[config.mk]
export PLATFORM = ihp-sg13g2
export DESIGN_NAME = lcd_responder
export DESIGN_NICKNAME = d
export VERILOG_FILES = /design/src/rtl/lcd_responder.sv
export SDC_FILE = /design/constraint.sdc
export NUM_CORES = 1
export LEC_CHECK = 0
export BUFFER_PORTS_ARGS = -buffer_cell sg13g2_buf_2
export CORE_MARGIN = 25
export CORE_UTILIZATION = 31
export CTS_CLUSTER_DIAMETER = 200
export DETAILED_ROUTE_END_ITERATION = 16
export PLACE_DENSITY_LB_ADDON = 0.15
export SLEW_MARGIN = 5
export SYNTH_ARGS = -nofsm -noshare
export SYNTH_HDL_FRONTEND = slang
export SYNTH_SLANG_ARGS = --single-unit
[constraint.sdc]
create_clock -name clk -period 1.8 [get_ports clk]
set_input_delay 0 -clock clk [delete_from_list [all_inputs] [get_ports clk]]
set_output_delay 0 -clock clk [all_outputs]
set_load 0.02 [all_outputs]
[src/rtl/lcd_responder.sv]
// HD44780-style display responder: samples the 8-bit LCD bus on lcd_en falls and keeps an 80-byte DDRAM mirror.
// Optional busy timing is enabled by LCD_RESPONDER_BUSY_CHECK_EN; without it only the clear/fill makes the block busy.
module lcd_responder #(
    parameter int BUSY_CYC = 1850,
    parameter int CLR_CYC  = 76000
) (
    input  logic       clk,
    input  logic       reset_n,
    input  logic [7:0] lcd_data,
    input  logic       lcd_rs,
    input  logic       lcd_en,
    input  logic [6:0] rd_addr,
    output logic [7:0] rd_char,
    output logic       busy,
    output logic       display_on,
    output logic       two_line,
    output logic [6:0] cursor_addr,
    output logic       cmd_strobe,
    output logic       data_strobe,
    output logic       timing_err,
    output logic       addr_err
);

    typedef enum logic [1:0] {S_FILL, S_IDLE, S_BUSY} state_t;

    state_t     r_state, w_state_nxt;
    logic       r_en_s1, r_en_s2, r_en_s3, r_rs_s1, r_rs_s2;
    logic [7:0] r_data_s1, r_data_s2;
    logic [6:0] r_fill_idx, r_cursor;
    logic       r_id, r_two_line, r_display_on;
    logic       r_cmd_stb, r_data_stb, r_timing_err, r_addr_err;
    logic [7:0] r_mem [0:79];
    logic [7:0] r_rd_char;

    // Returns {mapped, index}: two-line folds 0x40-0x67 onto indices 40-79.
    function automatic logic [7:0] f_map(input logic [6:0] a, input logic two);
        if (two) begin
            if (a <= 7'h27)                 return {1'b1, a};
            else if (a >= 7'h40 && a <= 7'h67) return {1'b1, a - 7'd24};
            else                            return 8'h00;
        end
        if (a <= 7'h4F) return {1'b1, a};
        return 8'h00;
    endfunction

    function automatic logic [6:0] f_step(input logic [6:0] a, input logic inc, input logic two);
        logic [6:0] r;
        r = inc ? a + 7'd1 : a - 7'd1;
        if (two) begin
            if (inc && a == 7'h27)       r = 7'h40;
            else if (inc && a == 7'h67)  r = 7'h00;
            else if (!inc && a == 7'h00) r = 7'h67;
            else if (!inc && a == 7'h40) r = 7'h27;
        end else begin
            if (inc && a == 7'h4F)       r = 7'h00;
            else if (!inc && a == 7'h00) r = 7'h4F;
        end
        return r;
    endfunction

    logic       w_fall, w_accept, w_terr, w_clear, w_we;
    logic [7:0] w_cur_map, w_set_map, w_rd_map, w_wdat;
    logic [6:0] w_widx;

    assign w_fall    = r_en_s3 & ~r_en_s2;
    assign w_accept  = w_fall && (r_state == S_IDLE);
    assign w_terr    = w_fall && (r_state != S_IDLE);
    assign w_clear   = w_accept && !r_rs_s2 && (r_data_s2 == 8'h01);
    assign w_cur_map = f_map(r_cursor, r_two_line);
    assign w_set_map = f_map(r_data_s2[6:0], r_two_line);
    assign w_rd_map  = f_map(rd_addr, r_two_line);

`ifdef LCD_RESPONDER_BUSY_CHECK_EN
    localparam int CNT_MAX = (CLR_CYC > BUSY_CYC) ? CLR_CYC : BUSY_CYC;
    localparam int CNT_W   = $clog2(CNT_MAX + 1);
    logic [CNT_W-1:0] r_cnt;
    logic             w_home;
    assign w_home = w_accept && !r_rs_s2 && (r_data_s2[7:1] == 7'b0000001);

    // The counter also runs during the fill, so the 80 fill cycles come out of CLR_CYC.
    always_ff @(posedge clk or negedge reset_n) begin
        if (!reset_n)                                   r_cnt <= '0;
        else if (w_accept)                              r_cnt <= (w_clear || w_home) ? CNT_W'(CLR_CYC) : CNT_W'(BUSY_CYC);
        else if (r_state != S_IDLE && r_cnt != '0)      r_cnt <= r_cnt - 1'b1;
    end
`endif

    always_ff @(posedge clk or negedge reset_n) begin
        if (!reset_n) r_state <= S_FILL;
        else          r_state <= w_state_nxt;
    end

    always_comb begin
        w_state_nxt = r_state;
        case (r_state)
            S_FILL: if (r_fill_idx == 7'd79) begin
`ifdef LCD_RESPONDER_BUSY_CHECK_EN
                w_state_nxt = (r_cnt > CNT_W'(1)) ? S_BUSY : S_IDLE;
`else
                w_state_nxt = S_IDLE;
`endif
            end
            S_IDLE: begin
                if (w_clear) w_state_nxt = S_FILL;
`ifdef LCD_RESPONDER_BUSY_CHECK_EN
                else if (w_accept) w_state_nxt = S_BUSY;
`endif
            end
`ifdef LCD_RESPONDER_BUSY_CHECK_EN
            S_BUSY: if (r_cnt <= CNT_W'(1)) w_state_nxt = S_IDLE;
`endif
            default: w_state_nxt = S_IDLE;
        endcase
    end

    always_comb begin
`ifdef LCD_RESPONDER_BUSY_CHECK_EN
        busy = (r_state != S_IDLE);
`else
        busy = (r_state == S_FILL);
`endif
        w_we   = 1'b0;
        w_widx = r_fill_idx;
        w_wdat = 8'h20;
        if (r_state == S_FILL) begin
            w_we = 1'b1;
        end else if (w_accept && r_rs_s2 && w_cur_map[7]) begin
            w_we   = 1'b1;
            w_widx = w_cur_map[6:0];
            w_wdat = r_data_s2;
        end
    end

    always_ff @(posedge clk or negedge reset_n) begin
        if (!reset_n) begin
            {r_en_s1, r_en_s2, r_en_s3, r_rs_s1, r_rs_s2} <= '0;
            r_data_s1 <= '0;
            r_data_s2 <= '0;
        end else begin
            r_en_s1   <= lcd_en;
            r_en_s2   <= r_en_s1;
            r_en_s3   <= r_en_s2;
            r_rs_s1   <= lcd_rs;
            r_rs_s2   <= r_rs_s1;
            r_data_s1 <= lcd_data;
            r_data_s2 <= r_data_s1;
        end
    end

    always_ff @(posedge clk or negedge reset_n) begin
        if (!reset_n) begin
            r_fill_idx   <= '0;
            r_cursor     <= '0;
            r_id         <= 1'b1;
            r_two_line   <= 1'b0;
            r_display_on <= 1'b0;
            r_cmd_stb    <= 1'b0;
            r_data_stb   <= 1'b0;
            r_timing_err <= 1'b0;
            r_addr_err   <= 1'b0;
        end else begin
            r_cmd_stb    <= w_accept && !r_rs_s2;
            r_data_stb   <= w_accept && r_rs_s2;
            r_timing_err <= w_terr;
            r_addr_err   <= 1'b0;
            if (w_clear)                                        r_fill_idx <= '0;
            else if (r_state == S_FILL && r_fill_idx != 7'd79)  r_fill_idx <= r_fill_idx + 7'd1;
            if (w_accept && r_rs_s2) begin
                r_cursor <= f_step(r_cursor, r_id, r_two_line);
            end else if (w_accept) begin
                casez (r_data_s2)
                    8'b1???????: if (w_set_map[7]) r_cursor <= r_data_s2[6:0];
                                 else              r_addr_err <= 1'b1;
                    8'b01??????: ;
                    8'b001?????: r_two_line <= r_data_s2[3];
                    8'b0001????: if (!r_data_s2[3]) r_cursor <= f_step(r_cursor, r_data_s2[2], r_two_line);
                    8'b00001???: r_display_on <= r_data_s2[2];
                    8'b000001??: r_id <= r_data_s2[1];
                    8'b0000001?: r_cursor <= '0;
                    8'b00000001: begin
                        r_cursor <= '0;
                        r_id     <= 1'b1;
                    end
                    default: ;
                endcase
            end
        end
    end

    always_ff @(posedge clk) begin
        if (w_we) r_mem[w_widx] <= w_wdat;
    end

    // Registered read sees the pre-write byte when the same index is written this cycle.
    always_ff @(posedge clk or negedge reset_n) begin
        if (!reset_n) r_rd_char <= 8'h00;
        else          r_rd_char <= w_rd_map[7] ? r_mem[w_rd_map[6:0]] : 8'h20;
    end

    assign rd_char     = r_rd_char;
    assign display_on  = r_display_on;
    assign two_line    = r_two_line;
    assign cursor_addr = r_cursor;
    assign cmd_strobe  = r_cmd_stb;
    assign data_strobe = r_data_stb;
    assign timing_err  = r_timing_err;
    assign addr_err    = r_addr_err;

endmodule

[ihp-sg13g2_excerpts/config.mk]
# Excerpt of ihp-sg13g2/config.mk
# A value set with ?= is a default, which the design's own settings replace.
export DONT_USE_CELLS += \
sg13g2_lgcp_1 \
sg13g2_sighold \
sg13g2_slgcp_1 \
sg13g2_dfrbp_2
export CORE_MARGIN ?= 17.5
export PLACE_DENSITY ?= 0.65
export MIN_ROUTING_LAYER    ?= Metal2
export MAX_ROUTING_LAYER    ?= Metal5
[ihp-sg13g2_excerpts/tech.lef]
# Excerpt of ihp-sg13g2/lef/sg13g2_tech.lef
LAYER Metal2
  TYPE ROUTING ;
  DIRECTION VERTICAL ;
  PITCH 0.48 ;
  WIDTH 0.20 ;
END Metal2
LAYER Metal3
  TYPE ROUTING ;
  DIRECTION HORIZONTAL ;
  PITCH 0.42 ;
  WIDTH 0.20 ;
END Metal3
LAYER Metal4
  TYPE ROUTING ;
  DIRECTION VERTICAL ;
  PITCH 0.48 ;
  WIDTH 0.20 ;
END Metal4
LAYER Metal5
  TYPE ROUTING ;
  DIRECTION HORIZONTAL ;
  PITCH 0.42 ;
  WIDTH 0.20 ;
END Metal5
# Excerpt of ihp-sg13g2/lef/sg13g2_stdcell.lef
SITE CoreSite
  CLASS CORE ;
  SIZE 0.48 BY 3.78 ;
END CoreSite
[ihp-sg13g2_excerpts/setRC.tcl]
# Excerpt of ihp-sg13g2/setRC.tcl
# kohm/um and pF/um, for estimates until the routed wires are extracted.
set_layer_rc -layer Metal2 -resistance 2.53519E-03 -capacitance 1.69121E-04
set_layer_rc -layer Metal3 -resistance 1.54329E-03 -capacitance 1.82832E-04
set_layer_rc -layer Metal4 -resistance 6.31424E-04 -capacitance 1.66454E-04
set_layer_rc -layer Metal5 -resistance 6.84051E-04 -capacitance 8.57431E-05
set_wire_rc -signal -resistance 2.07259E-03 -capacitance 1.73072E-04
set_wire_rc -clock -resistance 2.48603E-03 -capacitance 1.44812E-04
[ihp-sg13g2_excerpts/cells.lib]
/* An excerpt, not the whole library; the values are those that the flow read. It holds, for a
   selection of cell families, the type with the most total area after synthesis of run 1. Some
   cells of the worst setup path after synthesis of run 1 are included. Some of that path's arcs
   have their delay table, with only the index points near the path's slews and loads. Where several
   tables fit an arc's edges, the slowest sets its delay; tables that set no delay on this path are
   left out. Everything else is left out. */
/* ihp-sg13g2/lib/sg13g2_stdcell_typ_1p20V_25C.lib */
library (sg13g2_stdcell_typ_1p20V_25C) {
  delay_model : table_lookup;
  capacitive_load_unit (1,pf);
  leakage_power_unit : "1pW";
  time_unit : "1ns";
  voltage_unit : "1V";
  nom_temperature : 25;
  nom_voltage : 1.2;
  operating_conditions (sg13g2_stdcell_typ_1p20V_25C) {
    process : 1;
    temperature : 25;
    voltage : 1.2;
  }
  lu_table_template (TIMING_DELAY_7x7ds1) {
    variable_1 : input_net_transition;
    variable_2 : total_output_net_capacitance;
  }
  cell (sg13g2_buf_4) {
    area : 14.5152;
    pin (X) {
      direction : "output";
      function : "A";
      timing () {
        related_pin : "A";
        timing_sense : positive_unate;
        timing_type : combinational;
        cell_fall (TIMING_DELAY_7x7ds1) {
          index_1 ("0.0186, 0.0966, 0.174");
          index_2 ("0.001, 0.0936");
          values ( \
            "0.0624446, 0.126646", \
            "0.0998451, 0.165055", \
            "0.124525, 0.191821" \
          );
        }
      }
    }
    pin (A) {
      direction : "input";
      capacitance : 0.00370215;
    }
  }
  cell (sg13g2_dfrbpq_1) {
    area : 48.9888;
    cell_leakage_power : 510.516;
    pin (Q) {
      direction : "output";
      function : "IQ";
      timing () {
        related_pin : "CLK";
        timing_sense : non_unate;
        timing_type : rising_edge;
        cell_fall (TIMING_DELAY_7x7ds1) {
          index_1 ("0.0186, 0.0966");
          index_2 ("0.001, 0.0234");
          values ( \
            "0.154285, 0.209118", \
            "0.191894, 0.246853" \
          );
        }
      }
    }
    pin (CLK) {
      direction : "input";
      capacitance : 0.00276968;
    }
    pin (D) {
      direction : "input";
      capacitance : 0.00141962;
    }
    pin (RESET_B) {
      direction : "input";
      capacitance : 0.00508666;
    }
    ff (IQ,IQN) {
      clear : "RESET_B'";
      clocked_on : "CLK";
      next_state : "D";
    }
  }
  cell (sg13g2_mux2_1) {
    area : 18.144;
    cell_leakage_power : 246.339;
    pin (X) {
      direction : "output";
      function : "(!S*A0)+(S*A1)";
      timing () {
        related_pin : "S";
        timing_sense : negative_unate;
        timing_type : combinational;
        when : "(A0 * !A1)";
        cell_fall (TIMING_DELAY_7x7ds1) {
          index_1 ("0.0186, 0.0966");
          index_2 ("0.001, 0.0234");
          values ( \
            "0.138607, 0.204684", \
            "0.171992, 0.237997" \
          );
        }
      }
    }
    pin (A0) {
      direction : "input";
      capacitance : 0.00278055;
    }
    pin (A1) {
      direction : "input";
      capacitance : 0.00288461;
    }
    pin (S) {
      direction : "input";
      capacitance : 0.00505031;
    }
  }
  cell (sg13g2_o21ai_1) {
    area : 9.072;
    cell_leakage_power : 126.64;
    pin (Y) {
      direction : "output";
      function : "!((A1+A2)*B1)";
    }
    pin (A1) {
      direction : "input";
      capacitance : 0.00337155;
    }
    pin (A2) {
      direction : "input";
      capacitance : 0.0033406;
    }
    pin (B1) {
      direction : "input";
      capacitance : 0.00320963;
    }
  }
  cell (sg13g2_or3_1) {
    area : 12.7008;
    pin (X) {
      direction : "output";
      function : "(A+B+C)";
      timing () {
        related_pin : "A";
        timing_sense : positive_unate;
        timing_type : combinational;
        cell_fall (TIMING_DELAY_7x7ds1) {
          index_1 ("0.0186, 0.0966, 0.174");
          index_2 ("0.001, 0.0234");
          values ( \
            "0.132965, 0.207909", \
            "0.159973, 0.235072", \
            "0.178827, 0.255109" \
          );
        }
      }
    }
    pin (A) {
      direction : "input";
      capacitance : 0.00259423;
    }
    pin (B) {
      direction : "input";
      capacitance : 0.00252763;
    }
    pin (C) {
      direction : "input";
      capacitance : 0.00240308;
    }
  }
}
# Cells and area after synthesis of run 1, for the excerpt's cell types
# synth_cell_usage
cell_type	count	total_area_um2
dfrbpq_1	691	33851.3
mux2_1	786	14261.2
o21ai_1	192	1741.8
buf_4	100	1451.5
or3_1	17	215.9
other types (33)	1180	12002.6
total	2966	63524.3

# Cell delays on the worst setup path before layout of run 1
# Ideal clock, no wire load.
# synth_path_start
kind	flip-flop to flip-flop
launch_clock_arrival_ns	0.0000
# synth_arcs
cell_type	arc	edge_in_out	in_slew_ns	fanout	output_load_pF	cell_delay_ns
dfrbpq_1	CLK -> Q	rise -> fall	0.0000	2	0.0226	0.1981
buf_2	A -> X	fall -> fall	0.0763	4	0.0216	0.1161
nor2b_1	B_N -> Y	fall -> fall	0.0470	2	0.0055	0.0820
or2_1	A -> X	fall -> fall	0.0331	2	0.0064	0.1136
o21ai_1	A1 -> Y	fall -> rise	0.0382	1	0.0039	0.0942
buf_4	A -> X	rise -> rise	0.0806	5	0.0250	0.1238
mux2_1	S -> X	rise -> fall	0.0441	1	0.0036	0.1570
buf_4	A -> X	fall -> fall	0.0378	5	0.0159	0.0820
nand2b_2	A_N -> Y	fall -> fall	0.0279	2	0.0084	0.1056
or3_1	A -> X	fall -> fall	0.0411	1	0.0036	0.1493
buf_4	A -> X	fall -> fall	0.0360	8	0.0437	0.1005
nor2_2	B -> Y	fall -> rise	0.0478	1	0.0087	0.0640
buf_8	A -> X	rise -> rise	0.0584	8	0.0408	0.0909
mux2_1	S -> X	rise -> fall	0.0352	1	0.0014	0.1470
# synth_path_end
arrival_time_ns	1.6240
required_ns	1.6777
slack_ns	0.0538

==> flow_summary.ini, run 1 <==
[die]
rows = 119
taps = 0
start_util_pct = 31.2
die_w_um = 503
die_y_um = 503
io_pins = 41
die_area_um2 = 253000
core_um2 = 203000

[clocking]
clkLatencyLatePin_ps = 360
clkTransAtPathRegs_ps = 30
clock_path_buffers = 3
clock-sinks = 691
cts_buffers = 104
root_buffer = buf_16
htreeDepth = 4
cts_tree = built

[place]
dp_cells = 3900
port_buffers = 40
place_hpwl_mm = 111
place.gp.congestion = 0.487

[finish]
antenna_cells = 0
fill_cells = 12300
area_growth_pct = 24.7
stdcell_count = 4073
final_nets = 4084
final_util_pct = 38.9
layout-drive-gt1-share_pct = 15.6

[grt]
grt_max_degree = 17
grt_pass1_wl_mm = 209
overflow = 0
antenna_found_initial = 0
grt_pass1_vias = 26000
grt_use_total_pct = 7.42

[logic_synthesis]
yosysSeqAreaShare_pct = 53.3
synth_top_area_share_pct = 53.3
syn_area_per_cell_um2 = 21.4
netlist_area_um2 = 63500
syn_inst = 2966
yosys_warnings = 1
synthTopCellsByArea = dfrbpq_1, mux2_1, o21ai_1
yosys.area.top_type = dfrbpq_1
yosysUniqueCellTypes = 38
ys_ff_latch = 691

[worst_setup_path]
startpoint = two_line
cp_max_fo = 6
rr_startpoint = two_line
timing.rr.end = rd_char[4]
worstPathArrival_ps = 2170
setup.worst_path.end = rd_char[4]
crit_type = flop to flop
r2r_cells = 12
worst-r2r-setup-slack_ps = -140
worstPathRequired_ps = 2030
cp-end-kind = flop
start_kind = flop

[drt]
first_pass_iters = 4
dr_total_vias = 23900
wl_mm = 145
viasPerCell = 5.88
drt_iter0_drc = 964
drc = 0
wl_per_cell_um = 35.7
postRouteAntennaNets = 0

[sta]
drv_fanout = 1
setup_viol = 586
slew_violations = 0
hold_viol_final = 0
finalWorstSetupSlack_ps = -145
hold_slack_ps = 107
period_share_pct = 108
fmax_ghz = 0.514
rsz0062_at_grt = yes
tightest_slew_ps = 372
fin_skew_ps = 11.9
fin_tns_setup_ps = -26660
maxSlewHeadroom_pct = 85.2
fin_crit_ps = 1940

[power_and_ir_drop]
switchingPower_mw = 5.75
seqPwrFrac_pct = 57.2
sw_frac_of_total_pct = 15.9
pwr-share-comb_pct = 4.0
power_density_nw_per_um2 = 457
power.share.clock_pct = 38.9
total_power_mw = 36.2
p_leak_nw = 8330
internal_power_mw = 30.4
ir_drop_v = 0.00710

[outcome]
status = finished with violations
violations = max-fanout violations, negative setup slack

[worst_hold_path]
hold_class = primary input to flop

[flow_run]
cap_viol_max_count = 0
-- per-layer routing --
layer,vias to the layer above,routed length [um],track usage [%]
Metal2,11000,72200,16.5
Metal4,0,2230,0.131
Metal3,284,70900,13.3
Metal1,12600,-,-
Metal5,-,0,0
-- placed cells by master (no fill, tap or decap), types with 7 or more instances in the layout --
cell type / instances
a21o_1: 15
a21oi_1: 108
a221oi_1: 59
a22oi_1: 40
and2_1: 38
buf_1: 282
buf_16: 129
buf_2: 169
buf_4: 47
buf_8: 185
dfrbpq_1: 690
dlygate4sd3_1: 12
inv_1: 56
mux2_1: 783
mux4_1: 32
nand2_1: 100
nand2_2: 7
nand2b_1: 58
nand2b_2: 18
nand3_1: 66
nand3b_1: 25
nand4_1: 16
nor2_1: 88
nor2_2: 56
nor2b_1: 12
nor3_1: 72
nor4_1: 11
o21ai_1: 192
or2_1: 8
or3_1: 17
tiehi: 640
-- worst min path at each step --
stage / startpoint / end / cells past startpoint
global placement: lcd_data[2] / r_data_s1[2] / 1
CTS: lcd_data[6] / r_data_s1[6] / 2
global route: lcd_data[6] / r_data_s1[6] / 2
finish: lcd_rs / r_rs_s1 / 2
detailed placement: lcd_rs / r_rs_s1 / 1
floorplan: lcd_data[0] / r_data_s1[0] / 0
-- synthesized netlist by cell type --
| library cell | count |
|---|---|
| inv_4 | 2 |
| nand3b_1 | 25 |
| and4_1 | 2 |
| nor2_1 | 123 |
| a21o_1 | 15 |
| buf_2 | 67 |
| or3_1 | 17 |
| buf_1 | 159 |
| nand2_2 | 1 |
| a22oi_1 | 40 |
| dfrbpq_1 | 691 |
| buf_8 | 30 |
| mux2_1 | 786 |
| nand3_1 | 66 |
| a21oi_1 | 112 |
| nand2b_1 | 62 |
| buf_4 | 100 |
| or4_1 | 4 |
| nor3_2 | 3 |
| nor2b_2 | 1 |
| tiehi | 1 |
| nand2b_2 | 14 |
| nor3_1 | 75 |
| nand4_1 | 16 |
| o21ai_1 | 192 |
| xnor2_1 | 6 |
| and2_1 | 38 |
| nand2_1 | 106 |
| xor2_1 | 3 |
| a221oi_1 | 59 |
| nor4_2 | 1 |
| nor2b_1 | 14 |
| inv_1 | 56 |
| and3_1 | 2 |
| nor2_2 | 21 |
| or2_1 | 8 |
| nor4_1 | 16 |
| mux4_1 | 32 |
-- critical path, stage by stage (launching register included) --
cell and delay, ps:
dfrbpq_2 200, nor2_2 50, a221oi_1 120, buf_1 160
nand2b_2 120, buf_8 100, buf_1 90, buf_8 90
mux2_1 160, a22oi_1 130, nand4_1 160, o21ai_1 320
o21ai_1 120
-- kinds of logic (layout without fill, tap and decap cells) --
family | after synthesis | count (layout) | share of synthesized area (%)
AOI/OAI and AO/OA | 418 | 418 | 6.67
and+or+nand+nor | 615 | 615 | 8.77
other | 1 | 640 | 0.0114
buffers and inverters | 414 | 882 | 6.69
muxes | 818 | 818 | 24.4
xor gates and xnor gates | 9 | 9 | 0.206
DFF | 691 | 691 | 53.3
-- sequential cells by signal, summed over array words and instances, names as in the netlist --
signal       count
addr_err         1
r_en_s3          1
two_line         1
timing_err       1
r_mem          640
cursor_addr      7
r_rs_s1          1
rd_char          8
r_data_s1        8
display_on       1
r_data_s2        8
r_rs_s2          1
r_en_s2          1
r_en_s1          1
r_state          1
cmd_strobe       1
r_fill_idx       7
data_strobe      1
r_id             1
-- layout make-up --
cell class / instances / area, um2 / share of cell area [%]
Clock buffer: 114 / 5170 / 6.53
Inverter: 58 / 327 / 0.412
Multi-Input combinational cell: 1860 / 25700 / 32.5
Sequential cell: 691 / 33900 / 42.7
Tie cell: 640 / 4640 / 5.86
Timing Repair Buffer: 710 / 9500 / 12.0
-- timing repair --
action,4_1_cts,5_1_grt
resized for setup,84,29
hold buffers,11,1
pin swaps,40,18
setup endpoints to repair,637,650
gates cloned,0,0
setup buffers,34,21
hold endpoints to repair,12,1
-- stage by stage --
step	setup slack, ps	area (um2)
after floorplan	53.8	68200
after global placement	-497	72900
after detailed placement	-460	72900
after CTS	-154	78900
after global routing	-336	79200
final	-145	79200
-- power groups by stage --
stage,logic [mW],registers [mW],clock network [mW]
3_3_place_gp,1.35,20.9,0
5_1_grt,1.58,20.7,14.8
6_report,1.43,20.7,14.1
3_5_place_dp,1.35,20.9,0
4_1_cts,1.41,20.7,14.2
2_1_floorplan,0.822,20.9,0
Power figures use the tool's default switching activity.
==> run 2: changes to the inputs <==
--- a/config.mk
+++ b/config.mk
@@ -11,6 +11,7 @@
 export CTS_CLUSTER_DIAMETER = 200
 export DETAILED_ROUTE_END_ITERATION = 16
 export PLACE_DENSITY_LB_ADDON = 0.15
+export SKIP_LAST_GASP = 1
 export SLEW_MARGIN = 5
 export SYNTH_ARGS = -nofsm -noshare
 export SYNTH_HDL_FRONTEND = slang
==> run 2 against run 1 <==
Compared with the run above:
- the run still ends with max-fanout violations, negative setup slack unresolved
- highest routed layer unchanged
- total power about the same
- clock skew down 1.4 ps
- register-to-register slack worse by 40 ps
- critical endpoint is now rd_char[2]
- routed wire length about the same
- final cell count unchanged
- combinational power about the same
==> flow_summary.ini, run 2 (synthesized netlist as in run 1, its figures left out) <==
[outcome]
status = finished with violations
violations = max-fanout violations, negative setup slack

[power_and_ir_drop]
power_density_nw_per_um2 = 457
ir_drop_v = 0.00705
p_leak_nw = 8330

[sta]
fin_skew_ps = 10.5
fin_crit_ps = 1980
slew_violations = 0
tightest_slew_ps = 369
setup_viol = 551
rsz0062_at_grt = yes
finalWorstSetupSlack_ps = -182
maxSlewHeadroom_pct = 85.3
fin_tns_setup_ps = -23400
period_share_pct = 110
fmax_ghz = 0.505
drv_fanout = 1
hold_slack_ps = 107
hold_viol_final = 0

[finish]
multiInputGateArea_um2 = 25700
antenna_cells = 0
stdcell_count = 4073
top_register = r_mem
final_area_um2 = 79200
area_growth_pct = 24.7
regArea_um2 = 33900
final_cell_mix = mux2_1, dfrbpq_1, tiehi
largest_reg_flops = 640
layout_commonest_cell = mux2_1
fill_cells = 12300
layout-drive-gt1-share_pct = 15.7
final_nets = 4084

[grt]
grt_use_total_pct = 7.42
grt_pass1_wl_mm = 209
overflow = 0
grt_pass1_vias = 26000
grt_max_degree = 17
antenna_found_initial = 0

[place]
place.gp.congestion = 0.487
dp_cells = 3900
place_hpwl_mm = 111
post_dp_cell_area_um2 = 72900
port_buffers = 40

[worst_setup_path]
worstPathArrival_ps = 2210
cp-end-kind = flop
r2r_cells = 15
start_kind = flop
crit_type = flop to flop
worstPathRequired_ps = 2030
cp_max_fo = 7

[drt]
drc = 0
dr_total_vias = 23900
postRouteAntennaNets = 0
wl_metal3_mm = 70.8
viasPerCell = 5.87
wl_per_cell_um = 35.7
first_pass_iters = 4
metal4_length_mm = 2.24
drt_iter0_drc = 973
metal2Wirelength_mm = 72.2
wl_mm = 145

[die]
core_um2 = 203000
die_area_um2 = 253000
taps = 0
io_pins = 41
die_w_um = 503
die_y_um = 503
start_util_pct = 31.2
rows = 119

[clocking]
htreeDepth = 4
clkLatencyLatePin_ps = 360
clock-sinks = 691
clock_path_buffers = 3
cts_tree = built
cts_buffers = 104
clkTransAtPathRegs_ps = 20
root_buffer = buf_16

[worst_hold_path]
hold_depth = 2
hold_class = primary input to flop

[flow_run]
cap_viol_max_count = 0
run 2: cell type report:
type                            count  area share [%]
Clock buffer                      114            6.53
Inverter                           58           0.412
Multi-Input combinational cell   1860            32.5
Sequential cell                   691            42.7
Tie cell                          640            5.86
Timing Repair Buffer              710            12.0
run 2: worst paths after layout:
| kind | startpoint | to | slack, ps |
|---|---|---|---|
| setup reg to reg | two_line | rd_char[2] | -180 |
| max in group asynchronous | reset_n | r_fill_idx[2] | 960 |
| setup / recovery | two_line | rd_char[2] | -180 |
| hold reg to reg | r_data_s1[1] | r_data_s2[1] | 190 |
| hold / removal | lcd_rs | r_rs_s1 | 110 |
| min in group asynchronous | reset_n | two_line | 350 |
run 2: stage by stage:
stage	util [%]	power, mW	setup WS (ps)
after floorplan	-	21.7	53.8
after global placement	35.8	22.2	-497
after detailed placement	35.8	22.2	-460
after CTS	38.8	36.4	-154
after global routing	38.9	37.1	-336
final	38.9	36.2	-182
run 2: worst max-delay path, cell delays in order (launching register included):
cell	delay, ps
dfrbpq_2	200
nor2_2	70
a221oi_1	60
buf_2	120
nand2b_1	110
buf_8	110
buf_8	80
buf_8	70
buf_8	80
buf_1	80
mux4_1	230
nor2b_1	60
nor4_2	170
buf_2	150
nand4_1	180
o21ai_1	70
run 2: report_power, final:
group | switching, mW | internal [mW] | total (mW)
combinational | 0.849 | 0.584 | 1.43
sequential | 0.0303 | 20.7 | 20.7
clock | 4.87 | 9.19 | 14.1
run 2: metal layers:
layer,track usage [%],up-vias,share of wire (%)
Metal5,0,-,0
Metal3,13.3,272,49
Metal4,0.131,0,1.5
Metal2,16.5,11000,50
Metal1,-,12600,-
run 2: timing repair:
item                                    in CTS  in global routing
endpoints found under the hold margin       12                  1
pin swaps                                   39                 20
setup buffers                               34                 21
endpoints found under the setup margin     637                650
hold buffers                                11                  1
resized for setup                           83                 34
==> run 3: changes to the inputs <==
--- a/config.mk
+++ b/config.mk
@@ -11,6 +11,7 @@
 export CTS_CLUSTER_DIAMETER = 200
 export DETAILED_ROUTE_END_ITERATION = 16
 export PLACE_DENSITY_LB_ADDON = 0.15
+export SETUP_SLACK_MARGIN = 0.1
 export SKIP_LAST_GASP = 1
 export SLEW_MARGIN = 5
 export SYNTH_ARGS = -nofsm -noshare
==> run 3 against run 2 <==
Compared with the run above:
- the run still ends with max-fanout violations, negative setup slack unresolved
- first-iteration DRC count fell by 2.0%
- clock skew decreased by 0.79 ps
- combinational power up 7%
- die area stayed put
- total power is 0.19% higher
- design area grew 1.4%
- non-clock buffer count grew 5
- clock-buffer cell count unchanged
- global-route usage about the same
- hold slack worse by 1.9 ps
- via count is 0.18% lower
- setup slack better by 12 ps
- largest cell class unchanged
- highest routed layer is now Metal5
==> flow_summary.ini, run 3 (synthesized netlist as in run 1, its figures left out) <==
[drt]
dr_total_vias = 23900
wl_mm = 145
wl_metal3_mm = 71.4
postRouteAntennaNets = 0
wl_per_cell_um = 35.6
viasPerCell = 5.85
metal2Wirelength_mm = 72.0
drc = 0
first_pass_iters = 5
drt_iter0_drc = 954
metal4_length_mm = 1.76

[worst_setup_path]
worstPathRequired_ps = 2030
worstPathArrival_ps = 2200
cp-end-kind = flop
cp_max_fo = 8
start_kind = flop
crit_type = flop to flop

[finish]
area_growth_pct = 26.4
antenna_cells = 0
final_cell_mix = mux2_1, dfrbpq_1, tiehi
layout_commonest_cell = mux2_1
stdcell_count = 4078
largest_reg_flops = 640
top_register = r_mem
fill_cells = 12300
layout-drive-gt1-share_pct = 17.4
final_nets = 4089

[grt]
overflow = 0
grt_use_total_pct = 7.39
grt_pass1_vias = 25800
grt_pass1_wl_mm = 208
antenna_found_initial = 0
grt_max_degree = 17

[flow_run]
cap_viol_max_count = 0

[power_and_ir_drop]
p_leak_nw = 8280
total_power_mw = 36.3
ir_drop_v = 0.0108
power_density_nw_per_um2 = 451

[worst_hold_path]
hold_class = primary input to flop

[clocking]
clock-sinks = 691
htreeDepth = 4
clkTransAtPathRegs_ps = 30
root_buffer = buf_16
cts_tree = built
clock_path_buffers = 3
clkLatencyLatePin_ps = 360
cts_buffers = 104

[sta]
hold_slack_ps = 105
fin_crit_ps = 1970
period_share_pct = 109
tightest_slew_ps = 407
setup_viol = 647
hold_viol_final = 0
fin_skew_ps = 9.75
drv_fanout = 1
fin_tns_setup_ps = -62750
slew_violations = 0
maxSlewHeadroom_pct = 83.8
rsz0062_at_grt = yes
finalWorstSetupSlack_ps = -169
fmax_ghz = 0.508

[die]
die_area_um2 = 253000
rows = 119
die_y_um = 503
start_util_pct = 31.2
taps = 0
io_pins = 41
die_w_um = 503
core_um2 = 203000

[place]
dp_cells = 3908
place_hpwl_mm = 111
port_buffers = 40
place.gp.congestion = 0.479

[outcome]
status = finished with violations
violations = max-fanout violations, negative setup slack
## run 3: changes by cell type in the layout (fill, tap and decap cells not counted), moves of 6 or more
cell	previous run	this run
buf_1	282	246
buf_8	186	209
nor3_1	72	62
nor2_1	86	80
nor2_2	58	64
a21oi_2	4	11
buf_4	46	66
a21oi_1	108	101
nor3_2	6	16
buf_16	129	140
buf_2	169	156
## run 3: layout make-up
cell class | instances | area (um2) | share of cell area, %
flip-flops and latches | 691 | 33900 | 42.2
tie cells | 640 | 4640 | 5.78
repair buffers | 715 | 10500 | 13.0
multi-input cells | 1860 | 25900 | 32.2
clock buffers | 114 | 5170 | 6.44
inverters | 58 | 328 | 0.409
## run 3: per-stage QoR
| stage | util, % | cell area [um2] | setup WS (ps) |
|---|---|---|---|
| after floorplan | - | 68200 | 93.1 |
| after global placement | 36.1 | 73300 | -506 |
| after detailed placement | 36.1 | 73300 | -529 |
| after CTS | 39.2 | 79700 | -175 |
| after global routing | 39.5 | 80300 | -299 |
| final | 39.5 | 80300 | -169 |
## run 3: metal layers
layer | GRT usage [%] | part of all wire [%]
Metal5 | 0 | 0.00069
Metal4 | 0.0886 | 1.2
Metal3 | 13.4 | 49
Metal2 | 16.3 | 50
## run 3: worst max-delay path: stages, from the launching register on
cell      delay, ps
dfrbpq_2        190
buf_8            90
a221oi_1        160
buf_1           120
buf_2            90
nand2b_2        100
buf_8           110
buf_16           90
mux2_1          160
a22oi_1         110
nand4_1         130
buf_2           120
o21ai_1         180
buf_2           130
o21ai_1          50
## run 3: path summary, 6_finish.rpt
check,startpoint,end,slack (ps),cells after the start
worst max-delay path,two_line,rd_char[2],-170,14
worst max register to register,two_line,rd_char[2],-170,14
max in group asynchronous,reset_n,r_data_s1[2],970,4
min in group asynchronous,reset_n,r_en_s1,320,2
worst min register to register,r_data_s1[2],r_data_s2[2],190,0
worst min-delay path,lcd_en,r_en_s1,110,2
## run 3: what timing repair did
| item | 4_1_cts | 5_1_grt |
|---|---|---|
| hold buffers | 11 | 1 |
| setup buffers | 30 | 14 |
| pin swaps | 45 | 51 |
| endpoints found under the setup margin | 648 | 652 |
| resized for setup | 118 | 80 |
| hold endpoints to repair | 14 | 1 |
## run 3: power by group
group	internal [mW]	total (mW)	switching, mW
Clock	9.19	14.0	4.84
Sequential	20.7	20.7	0.0361
Combinational	0.654	1.53	0.876
Total	30.5	36.3	5.75
